==> src/rtl/band_level_meter.sv <==
// band_level_meter
//   Per-band level meter placed after one band-pass FIR. The signed 18-bit
//   filtered stream is rectified and averaged over a window of 2^WIN_LOG2
//   samples. The window mean then drives an 8-bit display level that holds
//   its peak for a while and then decays linearly.
//
//   Parameters:
//     WIN_LOG2     - log2 of the window length (2..16)
//     HOLD_WINDOWS - number of windows a peak is held before decay (0..255)
//     DECAY_STEP   - amount subtracted from level per decaying window (1..255)
//
//   Ports:
//     clock       in   system clock
//     reset       in   asynchronous active-low reset
//     ready       in   one-cycle sample strobe
//     band_in     in   signed 18-bit band sample, valid when ready=1
//     level       out  held/decayed band level
//     level_valid out  one-cycle pulse when level/clip update
//     clip        out  last window contained a full-scale sample
//
//   Optional build macro:
//     BAND_METER_LOG_EN - pseudo-logarithmic candidate level, one extra
//                         pipeline stage in the evaluation path.

module band_level_meter #(
  parameter int WIN_LOG2     = 10,
  parameter int HOLD_WINDOWS = 8,
  parameter int DECAY_STEP   = 4
) (
  input  logic        clock,
  input  logic        reset,
  input  logic        ready,
  input  logic [17:0] band_in,
  output logic [7:0]  level,
  output logic        level_valid,
  output logic        clip
);

  localparam int ACC_W = 17 + WIN_LOG2;

  typedef enum logic [1:0] {
    ST_ACCUM = 2'd0,
    ST_AVG   = 2'd1,
    ST_PEAK  = 2'd2
  } state_t;

  logic [16:0]         abs_s;
  logic                full_scale_s;
  logic                window_end_s;
  logic [ACC_W-1:0]    acc_sum_s;
  logic [ACC_W-1:0]    acc_r;
  logic [WIN_LOG2-1:0] cnt_r;
  logic                clip_acc_r;
  logic [ACC_W-1:0]    snap_r;
  logic                clip_snap_r;
  state_t              state_r;
  logic [7:0]          cand_r;
  logic [7:0]          hold_cnt_r;
  logic [7:0]          level_r;
  logic                level_valid_r;
  logic                clip_r;
  logic [7:0]          decayed_s;
  logic [7:0]          next_level_s;
  logic [7:0]          next_hold_s;

`ifdef BAND_METER_LOG_EN
  logic [16:0]         mean_r;
  logic                avg_stage_r;

  // Pseudo-log mapping: upper nibble is the MSB index, lower nibble the
  // four bits just below the MSB (a left shift zero-fills when p < 4).
  function automatic logic [7:0] log_cand(input logic [16:0] mean);
    logic [4:0]  p;
    logic [16:0] norm;
    p = 5'd0;
    for (int i = 0; i < 17; i++) begin
      if (mean[i]) begin
        p = 5'(i);
      end
    end
    norm = mean << (5'd16 - p);
    if (mean == 17'd0) begin
      return 8'd0;
    end else if (p == 5'd16) begin
      return 8'hFF;
    end else begin
      return {p[3:0], norm[15:12]};
    end
  endfunction
`endif

  // Rectifier: two's-complement magnitude, most negative code saturates.
  always_comb begin
    abs_s = band_in[16:0];
    if (band_in[17]) begin
      if (band_in[16:0] == 17'd0) begin
        abs_s = 17'h1FFFF;
      end else begin
        abs_s = ~band_in[16:0] + 17'd1;
      end
    end else begin
      abs_s = band_in[16:0];
    end
  end

  assign full_scale_s = (band_in == 18'h20000) || (band_in == 18'h1FFFF);
  assign acc_sum_s    = acc_r + ACC_W'(abs_s);
  assign window_end_s = ready & (&cnt_r);

  // Peak-hold / decay decision for the current candidate, no unsigned wrap.
  always_comb begin
    next_level_s = level_r;
    next_hold_s  = hold_cnt_r;
    decayed_s    = 8'd0;
    if (cand_r >= level_r) begin
      next_level_s = cand_r;
      next_hold_s  = 8'(HOLD_WINDOWS);
    end else if (hold_cnt_r != 8'd0) begin
      next_hold_s  = hold_cnt_r - 8'd1;
    end else begin
      if (level_r > 8'(DECAY_STEP)) begin
        decayed_s = level_r - 8'(DECAY_STEP);
      end else begin
        decayed_s = 8'd0;
      end
      if (decayed_s > cand_r) begin
        next_level_s = decayed_s;
      end else begin
        next_level_s = cand_r;
      end
    end
  end

  // Sample path: accumulate rectified samples and snapshot at window end.
  always_ff @(posedge clock or negedge reset) begin
    if (!reset) begin
      acc_r       <= '0;
      cnt_r       <= '0;
      clip_acc_r  <= 1'b0;
      snap_r      <= '0;
      clip_snap_r <= 1'b0;
    end else if (ready) begin
      cnt_r <= cnt_r + WIN_LOG2'(1);
      if (window_end_s) begin
        // Last sample of the window goes straight into the snapshot so
        // the next window starts clean without dropping a sample.
        snap_r      <= acc_sum_s;
        clip_snap_r <= clip_acc_r | full_scale_s;
        acc_r       <= '0;
        clip_acc_r  <= 1'b0;
      end else begin
        acc_r      <= acc_sum_s;
        clip_acc_r <= clip_acc_r | full_scale_s;
      end
    end
  end

  // Evaluation FSM: mean -> candidate -> peak/hold/decay, registered outputs.
  always_ff @(posedge clock or negedge reset) begin
    if (!reset) begin
      state_r       <= ST_ACCUM;
      cand_r        <= 8'd0;
      hold_cnt_r    <= 8'd0;
      level_r       <= 8'd0;
      level_valid_r <= 1'b0;
      clip_r        <= 1'b0;
`ifdef BAND_METER_LOG_EN
      mean_r        <= 17'd0;
      avg_stage_r   <= 1'b0;
`endif
    end else begin
      level_valid_r <= 1'b0;
      case (state_r)
        ST_ACCUM: begin
          if (window_end_s) begin
            state_r <= ST_AVG;
          end
        end
        ST_AVG: begin
`ifdef BAND_METER_LOG_EN
          if (!avg_stage_r) begin
            mean_r      <= snap_r[ACC_W-1 -: 17];
            avg_stage_r <= 1'b1;
          end else begin
            cand_r      <= log_cand(mean_r);
            avg_stage_r <= 1'b0;
            state_r     <= ST_PEAK;
          end
`else
          // mean = snap >> WIN_LOG2; its top byte is the linear candidate.
          cand_r  <= snap_r[ACC_W-1 -: 8];
          state_r <= ST_PEAK;
`endif
        end
        ST_PEAK: begin
          level_r       <= next_level_s;
          hold_cnt_r    <= next_hold_s;
          clip_r        <= clip_snap_r;
          level_valid_r <= 1'b1;
          state_r       <= ST_ACCUM;
        end
        default: begin
          state_r <= ST_ACCUM;
        end
      endcase
    end
  end

  assign level       = level_r;
  assign level_valid = level_valid_r;
  assign clip        = clip_r;

endmodule
==> config.mk <==
export PLATFORM = asap7
export DESIGN_NAME = band_level_meter
export DESIGN_NICKNAME = d
export VERILOG_FILES = /design/src/rtl/band_level_meter.sv
export SDC_FILE = /design/constraint.sdc
export NUM_CORES = 1
export LEC_CHECK = 0
export ABC_AREA = 1
export CAP_MARGIN = 10
export CORE_MARGIN = 0.5
export CORE_UTILIZATION = 30
export CORNER = WC
export DETAILED_ROUTE_END_ITERATION = 7
export DONT_BUFFER_PORTS = 1
export GPL_TIMING_DRIVEN = 1
export PLACE_DENSITY = 0.43
export SYNTH_ARGS = -nofsm -noshare
export SYNTH_HDL_FRONTEND = slang
export SYNTH_SLANG_ARGS = --single-unit
==> constraint.sdc <==
# times in ps, capacitances in fF
create_clock -name clock -period 910 [get_ports clock]
set_input_delay 182 -clock clock [delete_from_list [all_inputs] [get_ports clock]]
set_output_delay 182 -clock clock [all_outputs]
set_load 3 [all_outputs]
* After elaboration in Yosys (flattened, before gate mapping)
Index checks and enable logic that the tools add are counted.
** Word-level totals
- Output and inout bits :: 10
- Input bits :: 21
- Word-level logic and storage cells :: 52
- Register bits :: 94
** Operators by class
- Muxes and demuxes :: 15
- Magnitude comparators :: 3
- Reduce and logical (&&, ||, !) cells :: 9
- Add/sub/neg operators :: 5
- Bitwise operators :: 3
- Equality and inequality tests :: 6
** Operator list (count)
- 2-to-1 mux 8 bit :: 8
- 2-to-1 mux 17 bit :: 2
- adder 27 x 17 -> 27 bit :: 1
- 2-to-1 mux 27 bit :: 1
- equality test 18 x 17 -> 1 bit, second input constant :: 1
- equality test 18 bit, second input constant :: 1
- adder 17 x 1 -> 17 bit, second input constant :: 1
- logical NOT 17 bit :: 1
- NOT 17 bit :: 1
- adder 10 x 1 -> 10 bit, second input constant :: 1
- AND reduction 10 bit :: 1
- greater-or-equal comparator 8 bit :: 1
- > comparator 8 x 3 -> 1 bit, second input constant :: 1
- > comparator 8 bit :: 1
- nonzero test 8 bit :: 1
- subtractor 8 x 1 -> 8 bit, second input constant :: 1
- subtractor 8 x 3 -> 8 bit, second input constant :: 1
- AND reduction 2 bit :: 3
- inequality test 2 bit, second input constant :: 2
- case mux 2 bit (2 select lines) :: 1
- equality test 2 x 1 -> 1 bit, second input constant :: 1
- equality test 2 bit, second input constant :: 1
- logical NOT 2 bit :: 1
- 2-to-1 mux 1 bit :: 2
- 5 further kinds :: 5

* Longest topological paths before layout
Gate-level depths: netlist (run 1).
- Depth in word-level cells :: 8
- Depth in mapped cells :: 20
- Depth with buffers taken out :: 18

* Worst setup path after synthesis (run 1)
No wires, ideal clock.
- Path type :: in2reg
- Start :: input band_in[11]
- End :: register acc_r[24]
- Required time :: 870.9 ps
- Slack :: 101.5 ps
- Stages on the path :: 20
- Buffers on the path :: 2
- Setup time :: 39.1 ps
- Arrival :: 769.4 ps
- Cells stage by stage :: BUFx4f NOR2x1 NAND2x1 NOR2x2 NAND2x2 NOR2x2 BUFx12f NOR2x2 NOR2x2 FAx1 INVx1 OAI21x1 OAI21x1 NAND2x1 AOI21x1 AOI21x1 OAI21x1 AOI21x1 NOR2x1 OAI21x1
** Between the ends
- Cells in the longest elaborated chain, start to end :: 6
- Elaborated cells on any way between the ends :: 7
- Those cells by class :: add/sub: 2; mux: 3; bitwise: 1; reduce/logical: 1
** Ends and longest elaborated chain
- from (decl) :: RTL line 33 : input logic [17:0] band_in,
- NOT 17 bit :: RTL line 99 : abs_s = ~band_in[16:0] + 17'd1;
- adder 17 x 1 -> 17 bit :: RTL line 99
- 2-to-1 mux 17 bit :: RTL line 96 : if (band_in[16:0] == 17'd0) begin
- 2-to-1 mux 17 bit (*) :: RTL line 95 : if (band_in[17]) begin
- adder 27 x 17 -> 27 bit (*) :: RTL line 107 : assign acc_sum_s = acc_r + ACC_W'(abs_s);
- 2-to-1 mux 27 bit (*) :: RTL line 144 : if (window_end_s) begin
- to (signal assigned) :: RTL line 152 : acc_r <= acc_sum_s;
- to (decl) :: RTL line 51 : logic [ACC_W-1:0] acc_r;
Mark *: on every way between the ends. The rest lies on a longest branch, timed or not.
A chain may end at the register's enable or synchronous reset.

* Worst setup path in the final report (run 1)
- Start :: input band_in[10]
- End :: register acc_r[19]
Same word-level chain as after synthesis.

==> flow_summary.ini, run 1 <==
[grt]
grt_pass1_wl_um = 3030
m3_usage_pct = 14.3
grtUsagem4_pct = 1.32
first_global_vias = 5867
grt_max_degree = 76
grt_usage_pct = 6.91
m2_usage_pct = 16.5
top_usage_layer = M2
gr-total-overflow = 0

[routing]
dr.pass1.iters = 4
via_per_inst = 6.59
drt_iter0_drc = 110
m3WireLength_um = 962
wl_m2_um = 811
route.vias.total = 6153
drt-wirelength-per-cell_um = 2.03
dr_wl_m4_um = 98
drc_errors = 0
ant_nets = 0
drt-total-wl_um = 1890

[sta]
post-route-period-util_pct = 80.0
skew_ps = 8.60
tightest_slew_ps = 262
finalSetupTns_ps = 0
fin_ws_ps = 182
finalCriticalPeriod_ps = 728
setup_viol = 0
fmax_mhz = 1370
hold_viol_final = 0
rsz0062_at_grt = false
slew_headroom_pct = 18.2
slew_violations = 0

[die]
io_pins = 31
die_y_um = 18.8
die_w_um = 18.8
core-area_um2 = 311
num_rows = 65
start_util_pct = 30.4
dieArea_um2 = 352

[logic_synthesis]
yosysWarnings = 1
synth_xor_area_share_pct = 8.20
synth-seq-cells = 75
synth_comb_area_leader = simple AND/OR/NAND/NOR gates
synth_seq_area_share_pct = 30.0
syn_area_per_cell_um2 = 0.130
synth_compound_area_share_pct = 25.5
synth_fa_ha_area_share_pct = 0.632
synth_cell_types = 43
synthesis.area_um2 = 94.6
synth-simple-area-share_pct = 28.8
synth_cells = 729

[setup_path]
path_delay_family = simple AND/OR/NAND/NOR gates
crit_buf_inv = 3
slowest_stage = BUFx2
arrival_ps = 787
crit_fanout = 12
slowest_delay_ps = 72
rrSetupSlack_ps = 251
start_kind = input port
setup.worst_path.class = in2reg
critical_path.cell_chain = NOR2x1, NAND2x1, NOR2x2, NAND2x2, NOR2x2, BUFx2, NOR2x1, INVx1, OAI21x1, NAND2x2, NOR2x2, AOI21x1, INVx1, AOI21x1, NAND2x2, NAND2x1, XOR2x1, OAI21x1
reg2reg_from = cnt_r[0]
critical_path_required_ps = 969
r2r_end = snap_r[19]
r2r_cells = 13
cp-end-kind = register

[power_and_ir_drop]
ir_worst_vdd_mv = 0.922
power_leakage_nw = 998
power.density_nw_per_um2 = 3330

[cts]
postCtsSetupBuffers = 0
clk_pin_slew_worst_paths_ps = 43
cts_tree = built
hold_buffers = 0
cts-root-buf = BUFx4
cts_resized = 0
clk_latency_ps = 97
cts_made_buffers = 9
htreeDepth = 3
cts_sinks = 75
clockBufferDepth = 2

[placement]
dp_hpwl_um = 1480
routabilityCongestion = 0.535
place_ws_ps = 73.8
port_buffers = 0
dp_cells = 918

[cells_and_area]
area_delta_synth_final_pct = 8.38
final_nets = 821
diodes = 0
finalNonFillerCells = 934
drive_gt1_share_pct = 19.3
fill_cells = 1492

[outcome]
status = complete, no violations

[min_path]
hold_class = in2async

[flow_run]
drv_cap = 0
[power by group]
group	internal [mW]	total, mW	switching (mW)
combinational	0.0774	0.191	0.112
sequential	0.0822	0.0963	0.0139
clock	0.0214	0.0550	0.0336
total	0.181	0.342	0.160
[logic make-up after synthesis]
family                   count (synthesis)
buffers and inverters                  122
other                                    1
AND/OR/NAND/NOR                        271
XOR/XNOR                                48
adder cells (fa/ha/maj)                  4
flip-flops                              75
AO/OA/AOI/OAI                          208
[cell usage after synthesis (all sizes together)]
cell | instances | area, µm²
INV | 102 | 4.51
OA22 | 3 | 0.437
NAND2 | 84 | 7.93
FA | 1 | 0.204
OAI21 | 88 | 10.3
XNOR2 | 6 | 0.977
OA21 | 10 | 1.02
AND5 | 1 | 0.117
DFFASRHQN | 75 | 28.4
NOR3 | 6 | 0.962
AND2 | 36 | 3.15
AOI21 | 55 | 6.42
TIEHI | 1 | 0.0437
AO221 | 1 | 0.146
AO22 | 9 | 1.20
AOI22 | 1 | 0.146
OR3 | 4 | 0.350
NAND3 | 19 | 3.18
MAJ | 3 | 0.394
AND3 | 11 | 0.962
AO32 | 3 | 0.350
OR2 | 6 | 0.525
AND4 | 4 | 0.408
OR5 | 2 | 0.233
OA211 | 1 | 0.117
NOR2 | 98 | 9.45
AOI221 | 1 | 0.204
OAI22 | 12 | 1.75
XOR2 | 42 | 6.78
AO21 | 24 | 2.11
BUF | 20 | 1.87
[through the flow]
step / instance area [µm²] / hold WS (ps) / total power [mW] / utilization (%)
3_3_place_gp: 100 / 79.4 / 0.289 / 32.2
5_1_grt: 103 / 39.1 / 0.358 / 33.0
2_1_floorplan: 97.9 / 76.7 / 0.272 / -
3_5_place_dp: 100 / 81.0 / 0.289 / 32.2
6_report: 103 / 46.2 / 0.342 / 33.0
4_1_cts: 103 / 42.6 / 0.345 / 33.0
[flip-flops by register name, indices dropped and copies added (netlist names)]
signal / cells
clip: 1
cand_r: 8
level_valid: 1
snap_r: 8
hold_cnt_r: 8
clip_snap_r: 1
level: 8
acc_r: 27
clip_acc_r: 1
state_r: 2
cnt_r: 10
[layer usage]
| layer | part of all wire [%] | vias to the layer above |
|---|---|---|
| M6 | 0 | 0 |
| M7 | 0 | - |
| M4 | 5.2 | 10 |
| M2 | 43 | 3522 |
| M1 | - | 2429 |
| M3 | 51 | 192 |
| M5 | 1.1 | 0 |
[worst max-delay path by stage]
stage	endpoint	cells past startpoint	startpoint
after CTS	acc_r[19]	18	band_in[10]
after global routing	acc_r[19]	18	band_in[10]
after global placement	acc_r[19]	18	band_in[10]
after floorplan	acc_r[24]	20	band_in[11]
after detailed placement	acc_r[19]	18	band_in[10]
final	acc_r[19]	18	band_in[10]
[worst reg2reg max path, delay by kind of cell, from the launching register on]
family,cells,stage delay (ps)
simple gates,10,340
buf+inv,2,166
flops,1,104
compound gates,1,18
[area by class of cell]
| class | instances | area, µm² | area share, % |
|---|---|---|---|
| tie | 75 | 3.28 | 3.20 |
| timing repair buffer | 5 | 0.365 | 0.355 |
| clock buffer | 10 | 1.12 | 1.09 |
| tap | 130 | 3.79 | 3.70 |
| clock inverter | 6 | 1.28 | 1.25 |
| sequential | 75 | 28.4 | 27.7 |
| multi-input combinational | 531 | 59.8 | 58.3 |
| inverter | 102 | 4.51 | 4.39 |
[cell usage in the layout, fill, tap and decap left out, types with 2 or more instances in the layout]
cell / instances
AND2x2: 36
AND3x1: 11
AND4x1: 4
AO21x1: 23
AO22x1: 8
AO32x1: 3
AOI21x1: 55
BUFx2: 5
BUFx4: 9
CKINVDCx5p33: 2
DFFASRHQNx1: 75
INVx1: 99
INVx2: 3
INVx4: 2
MAJx2: 3
NAND2x1: 74
NAND2x2: 10
NAND3x1: 18
NOR2x1: 83
NOR2x2: 15
NOR3x1: 6
OA21x2: 10
OA22x2: 3
OAI21x1: 88
OAI22x1: 12
OR2x2: 6
OR3x1: 4
OR5x1: 2
TIEHIx1: 75
XNOR2x2: 5
XOR2x1: 3
XOR2x2: 39
Note: power is estimated with default switching activity, not from simulation.
==> run 2: changes to the inputs <==
- PLACE_DENSITY: 0.43 -> 0.45
- clock period: 910 -> 643 ps (I/O delays scaled with it)
==> flow_summary.ini, run 2 (same netlist as run 1, synthesis figures left out) <==
[sta]
finalHoldWorstSlack_ps = 10.6
rsz0062_at_grt = false
finalCriticalPeriod_ps = 604
skew_ps = 9.40
slew_violations = 0
fmax_mhz = 1660
tightest_slew_ps = 206
post-route-period-util_pct = 93.9
slew_headroom_pct = 35.5
hold_viol_final = 0
setup_viol = 0

[power_and_ir_drop]
ir_worst_vdd_mv = 1.50
power.density_nw_per_um2 = 4820
power_leakage_nw = 1130
power_mw = 0.529

[placement]
routabilityCongestion = 0.542
dp_hpwl_um = 1510
port_buffers = 0

[grt]
grt_usage_pct = 6.98
first_global_vias = 6008
grtUsagem4_pct = 1.55
gr-total-overflow = 0
m3_usage_pct = 14.4
grt_pass1_wl_um = 3060
top_usage_layer = M2
m2_usage_pct = 16.7
grt_max_degree = 76

[die]
num_rows = 65
die_w_um = 18.8
die_y_um = 18.8
start_util_pct = 30.4
core-area_um2 = 311
dieArea_um2 = 352
io_pins = 31

[setup_path]
rrSetupSlack_ps = 54
reg2reg_from = level[0]
cp-end-kind = register
r2r_cells = 11
start_kind = input port
critical_path_required_ps = 707
setup.worst_path.class = in2reg
arrival_ps = 668
r2r_end = hold_cnt_r[6]
crit_fanout = 7

[cells_and_area]
final_nets = 910
top_register = acc_r
final_cell_mix = 99 x INVx1, 88 x OAI21x1, 80 x NOR2x1
largest_reg_flops = 27
fin_util_pct = 35.3
final_common_cell = INVx1
diodes = 0
top_regs = acc_r: 27 flops, cnt_r: 10 flops
drive_gt1_share_pct = 28.0
area_delta_synth_final_pct = 15.9

[routing]
drt_iter0_drc = 112
drt-wirelength-per-cell_um = 1.86
drt-total-wl_um = 1900
drc_errors = 0
dr.pass1.iters = 3
ant_nets = 0
via_per_inst = 6.26
route.vias.total = 6405

[cts]
cts_tree = built
clk_pin_slew_worst_paths_ps = 43
clockBufferDepth = 2
cts-root-buf = BUFx4
clk_latency_ps = 99
htreeDepth = 3
cts_sinks = 75
cts_made_buffers = 9

[min_path]
worstHoldStart = ready
whs_endpoint = acc_r[1]
whs_path_depth = 1
hold_class = in2reg

[outcome]
status = complete, no violations

[flow_run]
drv_cap = 0
run 2: how the worst max path moves through the flow:
stage            endpoint  cells after the start  slack, ps   startpoint
6_report       snap_r[23]                     16         39  band_in[14]
2_1_floorplan   acc_r[24]                     20        -94   band_in[4]
3_3_place_gp   snap_r[19]                     18        -68  band_in[10]
3_5_place_dp    acc_r[19]                     18        -72  band_in[10]
5_1_grt        snap_r[23]                     16         19  band_in[14]
4_1_cts        snap_r[19]                     18         37  band_in[10]
run 2: final cells by class:
| class | count | area, µm² |
|---|---|---|
| flip-flops and latches | 75 | 28.4 |
| well taps | 130 | 3.79 |
| fillers | 1629 | 201 |
| inverters | 102 | 4.51 |
| clock inverters | 6 | 0.875 |
| multi-input cells | 531 | 60.1 |
| tie cells | 75 | 3.28 |
| repair buffers | 94 | 7.55 |
| clock buffers | 10 | 1.12 |
run 2: timing repair:
item | in CTS | in global routing
setup buffers | 0 | 0
hold buffers | 1 | 0
endpoints found under the hold margin | 75 | 0
run 2: layer usage:
metal,wire length (µm),vias to the layer above,part of all wire (%)
M7,0,-,0
M4,71,14,3.7
M3,962,116,51
M1,-,2606,-
M5,19,0,1.0
M6,0,0,0
M2,846,3669,45
run 2: where the power goes:
group | total [mW] | switching [mW] | internal [mW]
logic | 0.315 | 0.170 | 0.144
clock network | 0.0777 | 0.0474 | 0.0303
registers | 0.137 | 0.0199 | 0.116
total | 0.529 | 0.237 | 0.290
run 2: worst max-delay path: stages:
cell     delay, ps
NOR2x1          14
NAND2x1         29
NOR2x2          31
NAND2x2         29
NOR2x2          24
BUFx2           53
BUFx2           54
AOI21x1         27
NAND3x1         29
AND2x2          41
NAND3x1         36
NOR2x1          41
AOI21x1         33
AOI21x1         26
XOR2x1          47
AOI21x1         22
run 2: per-stage QoR:
stage,instance area [µm²],instances,setup slack (ps),TNS (ps)
final,110,1023,39.2,0
after detailed placement,108,1006,-71.8,-1476
after global placement,108,1006,-67.9,-1377
after global routing,110,1023,19.3,0
after CTS,110,1023,37.2,0
after floorplan,98.5,803,-93.8,-1246
==> run 3: changes to the inputs <==
- ABC_AREA: 1 -> unset
==> flow_summary.ini, run 3 <==
[cts]
clk_latency_ps = 96
cts_tree = built
htreeDepth = 3
cts-root-buf = BUFx4
cts_made_buffers = 9
clockBufferDepth = 2
clk_pin_slew_worst_paths_ps = 37
cts_sinks = 75

[logic_synthesis]
synth_comb_area_leader = compound AO/OA/AOI/OAI gates
synth_xor_area_share_pct = 10.0
synth_most_common_cell = DFFASRHQNx1
yosysWarnings = 1
synth-seq-cells = 75
syn_area_per_cell_um2 = 0.136
synth_cells = 675
ys_async_sr_fraction_pct = 100
synthTopCellsByArea = DFFASRHQNx1 31%, XNOR2x2 6.7%, AO21x1 6.1%
synth-simple-area-share_pct = 22.8
synth_flop_cell = DFFASRHQNx1
yosys.area.top_type = DFFASRHQNx1
synth_fa_ha_area_share_pct = 2.09
synth_seq_area_share_pct = 31.1
synthesis.area_um2 = 91.6
synth_cell_types = 46
yosys-top-cells-count = 75 x DFFASRHQNx1, 64 x AO21x1, 64 x INVx1
synth_compound_area_share_pct = 27.5
synth.top_cell.area_share_pct = 31.1

[setup_path]
slowest_delay_ps = 64
critical_path.cell_chain = OR4x1, OR2x2, OR3x1, AOI21x1, FAx1, OR4x1, OA211x2, AO22x2, OA21x2, OA21x2, OA21x2, BUFx6f, OAI21x1, AND4x1, OR3x1
critical_path_required_ps = 709
setup.worst_path.class = in2reg
cp-end-kind = register
start_kind = input port
path_delay_family = simple AND/OR/NAND/NOR gates
slowest_stage = OR4x1
crit_fanout = 4
arrival_ps = 792
crit_buf_inv = 1
cpMostUsedCell = OA21x2

[cells_and_area]
area_delta_synth_final_pct = 18.6
final_nets = 882
drive_gt1_share_pct = 40.0
top_regs = acc_r: 27 flops, cnt_r: 10 flops
diodes = 0
finalNonFillerCells = 992
top_register = acc_r
final_common_cell = BUFx2
fin_util_pct = 36.1
largest_reg_flops = 27
multi_input_area_um2 = 57.8
seqCellArea_um2 = 28.4
fill_cells = 1475
final_cell_mix = 109 x BUFx2, 75 x DFFASRHQNx1, 75 x TIEHIx1

[power_and_ir_drop]
power_leakage_nw = 1150
p_sw_mw = 0.262
power_mw = 0.664
ir_worst_vdd_mv = 1.57
p_sw_share_pct = 39.4
power_frac_comb_pct = 61.5
p_clk_share_pct = 12.1
p_int_mw = 0.401
seqPwrFrac_pct = 26.4
power.density_nw_per_um2 = 6110

[sta]
setup_viol = 27
post-route-period-util_pct = 113
rsz0062_at_grt = true
slew_headroom_pct = 48.8
finalSetupTns_ps = -1575
hold_viol_final = 0
slew_violations = 0
tightest_slew_ps = 164
fin_ws_ps = -83.7
skew_ps = 7.99
fmax_mhz = 1380
finalCriticalPeriod_ps = 727

[min_path]
hold_class = in2reg

[die]
dieArea_um2 = 341
num_rows = 64
start_util_pct = 30.5
die_y_um = 18.5
io_pins = 31
die_w_um = 18.5
core-area_um2 = 300

[placement]
port_buffers = 0
routabilityCongestion = 0.549
dp_cells = 966
dp_hpwl_um = 1610
place_ws_ps = -200

[outcome]
status = complete, but fails checks
violations = setup timing

[routing]
route.vias.total = 7034
drt-wirelength-per-cell_um = 2.14
via_per_inst = 7.09
drt_iter0_drc = 186
drc_errors = 0
ant_nets = 0
dr.pass1.iters = 3
drt-total-wl_um = 2120

[grt]
grt_usage_pct = 7.69
first_global_vias = 6550
grt_pass1_wl_um = 3350
grt_max_degree = 76
gr-total-overflow = 0

[flow_run]
drv_cap = 0
-- run 3: final cells by class --
class                   instances  share of cell area (%)
multi-input cells             502                    53.2
flip-flops and latches         75                    26.2
repair buffers                133                    9.81
well taps                     128                    3.44
tie cells                      75                    3.02
inverters                      64                    2.60
clock buffers                  13                    1.57
clock inverters                 2                   0.161
-- run 3: final timing paths --
| kind | depth (start not counted) | slack [ps] | start | end |
|---|---|---|---|---|
| worst min-delay path | 1 | 15 | ready | acc_r[3] |
| min in group asynchronous | 1 | 49 | reset | level[2] |
| worst max register to register | 12 | -7 | acc_r[0] | acc_r[21] |
| max in group asynchronous | 1 | 539 | reset | cnt_r[3] |
| worst min register to register | 1 | 82 | hold_cnt_r[7] | hold_cnt_r[7] |
| worst max-delay path | 15 | -84 | band_in[11] | acc_r[21] |
-- run 3: power groups by stage --
stage / combinational, mW / sequential [mW] / clock [mW]
2_1_floorplan: 0.328 / 0.168 / 0
3_3_place_gp: 0.392 / 0.177 / 0
3_5_place_dp: 0.394 / 0.177 / 0
4_1_cts: 0.404 / 0.175 / 0.0822
5_1_grt: 0.427 / 0.178 / 0.0856
6_report: 0.408 / 0.175 / 0.0802
-- run 3: timing repair --
action,in CTS,in global routing
endpoints found under the setup margin,28,29
endpoints found under the hold margin,75,0
pin swaps,27,9
setup buffers,7,2
hold buffers,1,0
gates cloned,1,0
-- run 3: metal layers --
layer | global-route usage (%) | vias up | wire, µm
M6 | 0 | 0 | 0
M2 | 17.9 | 4021 | 887
M5 | 1.62 | 0 | 42
M1 | - | 2715 | -
M4 | 1.64 | 29 | 117
M3 | 16.1 | 269 | 1070
M7 | 0 | - | 0
-- run 3: cells by family after synthesis --
| logic type | count (synthesis) |
|---|---|
| AO/OA/AOI/OAI | 211 |
| XOR/XNOR | 57 |
| adder cells (fa/ha/maj) | 14 |
| buffers and inverters | 98 |
| flip-flops | 75 |
| other | 1 |
| AND/OR/NAND/NOR | 219 |
-- run 3: metrics by stage --
step                area [µm²]  hold WS, ps
CTS                        108         9.39
finish                     109         14.9
global placement           105         80.7
floorplan                 95.6         76.5
detailed placement         105         81.6
global route               109         5.02
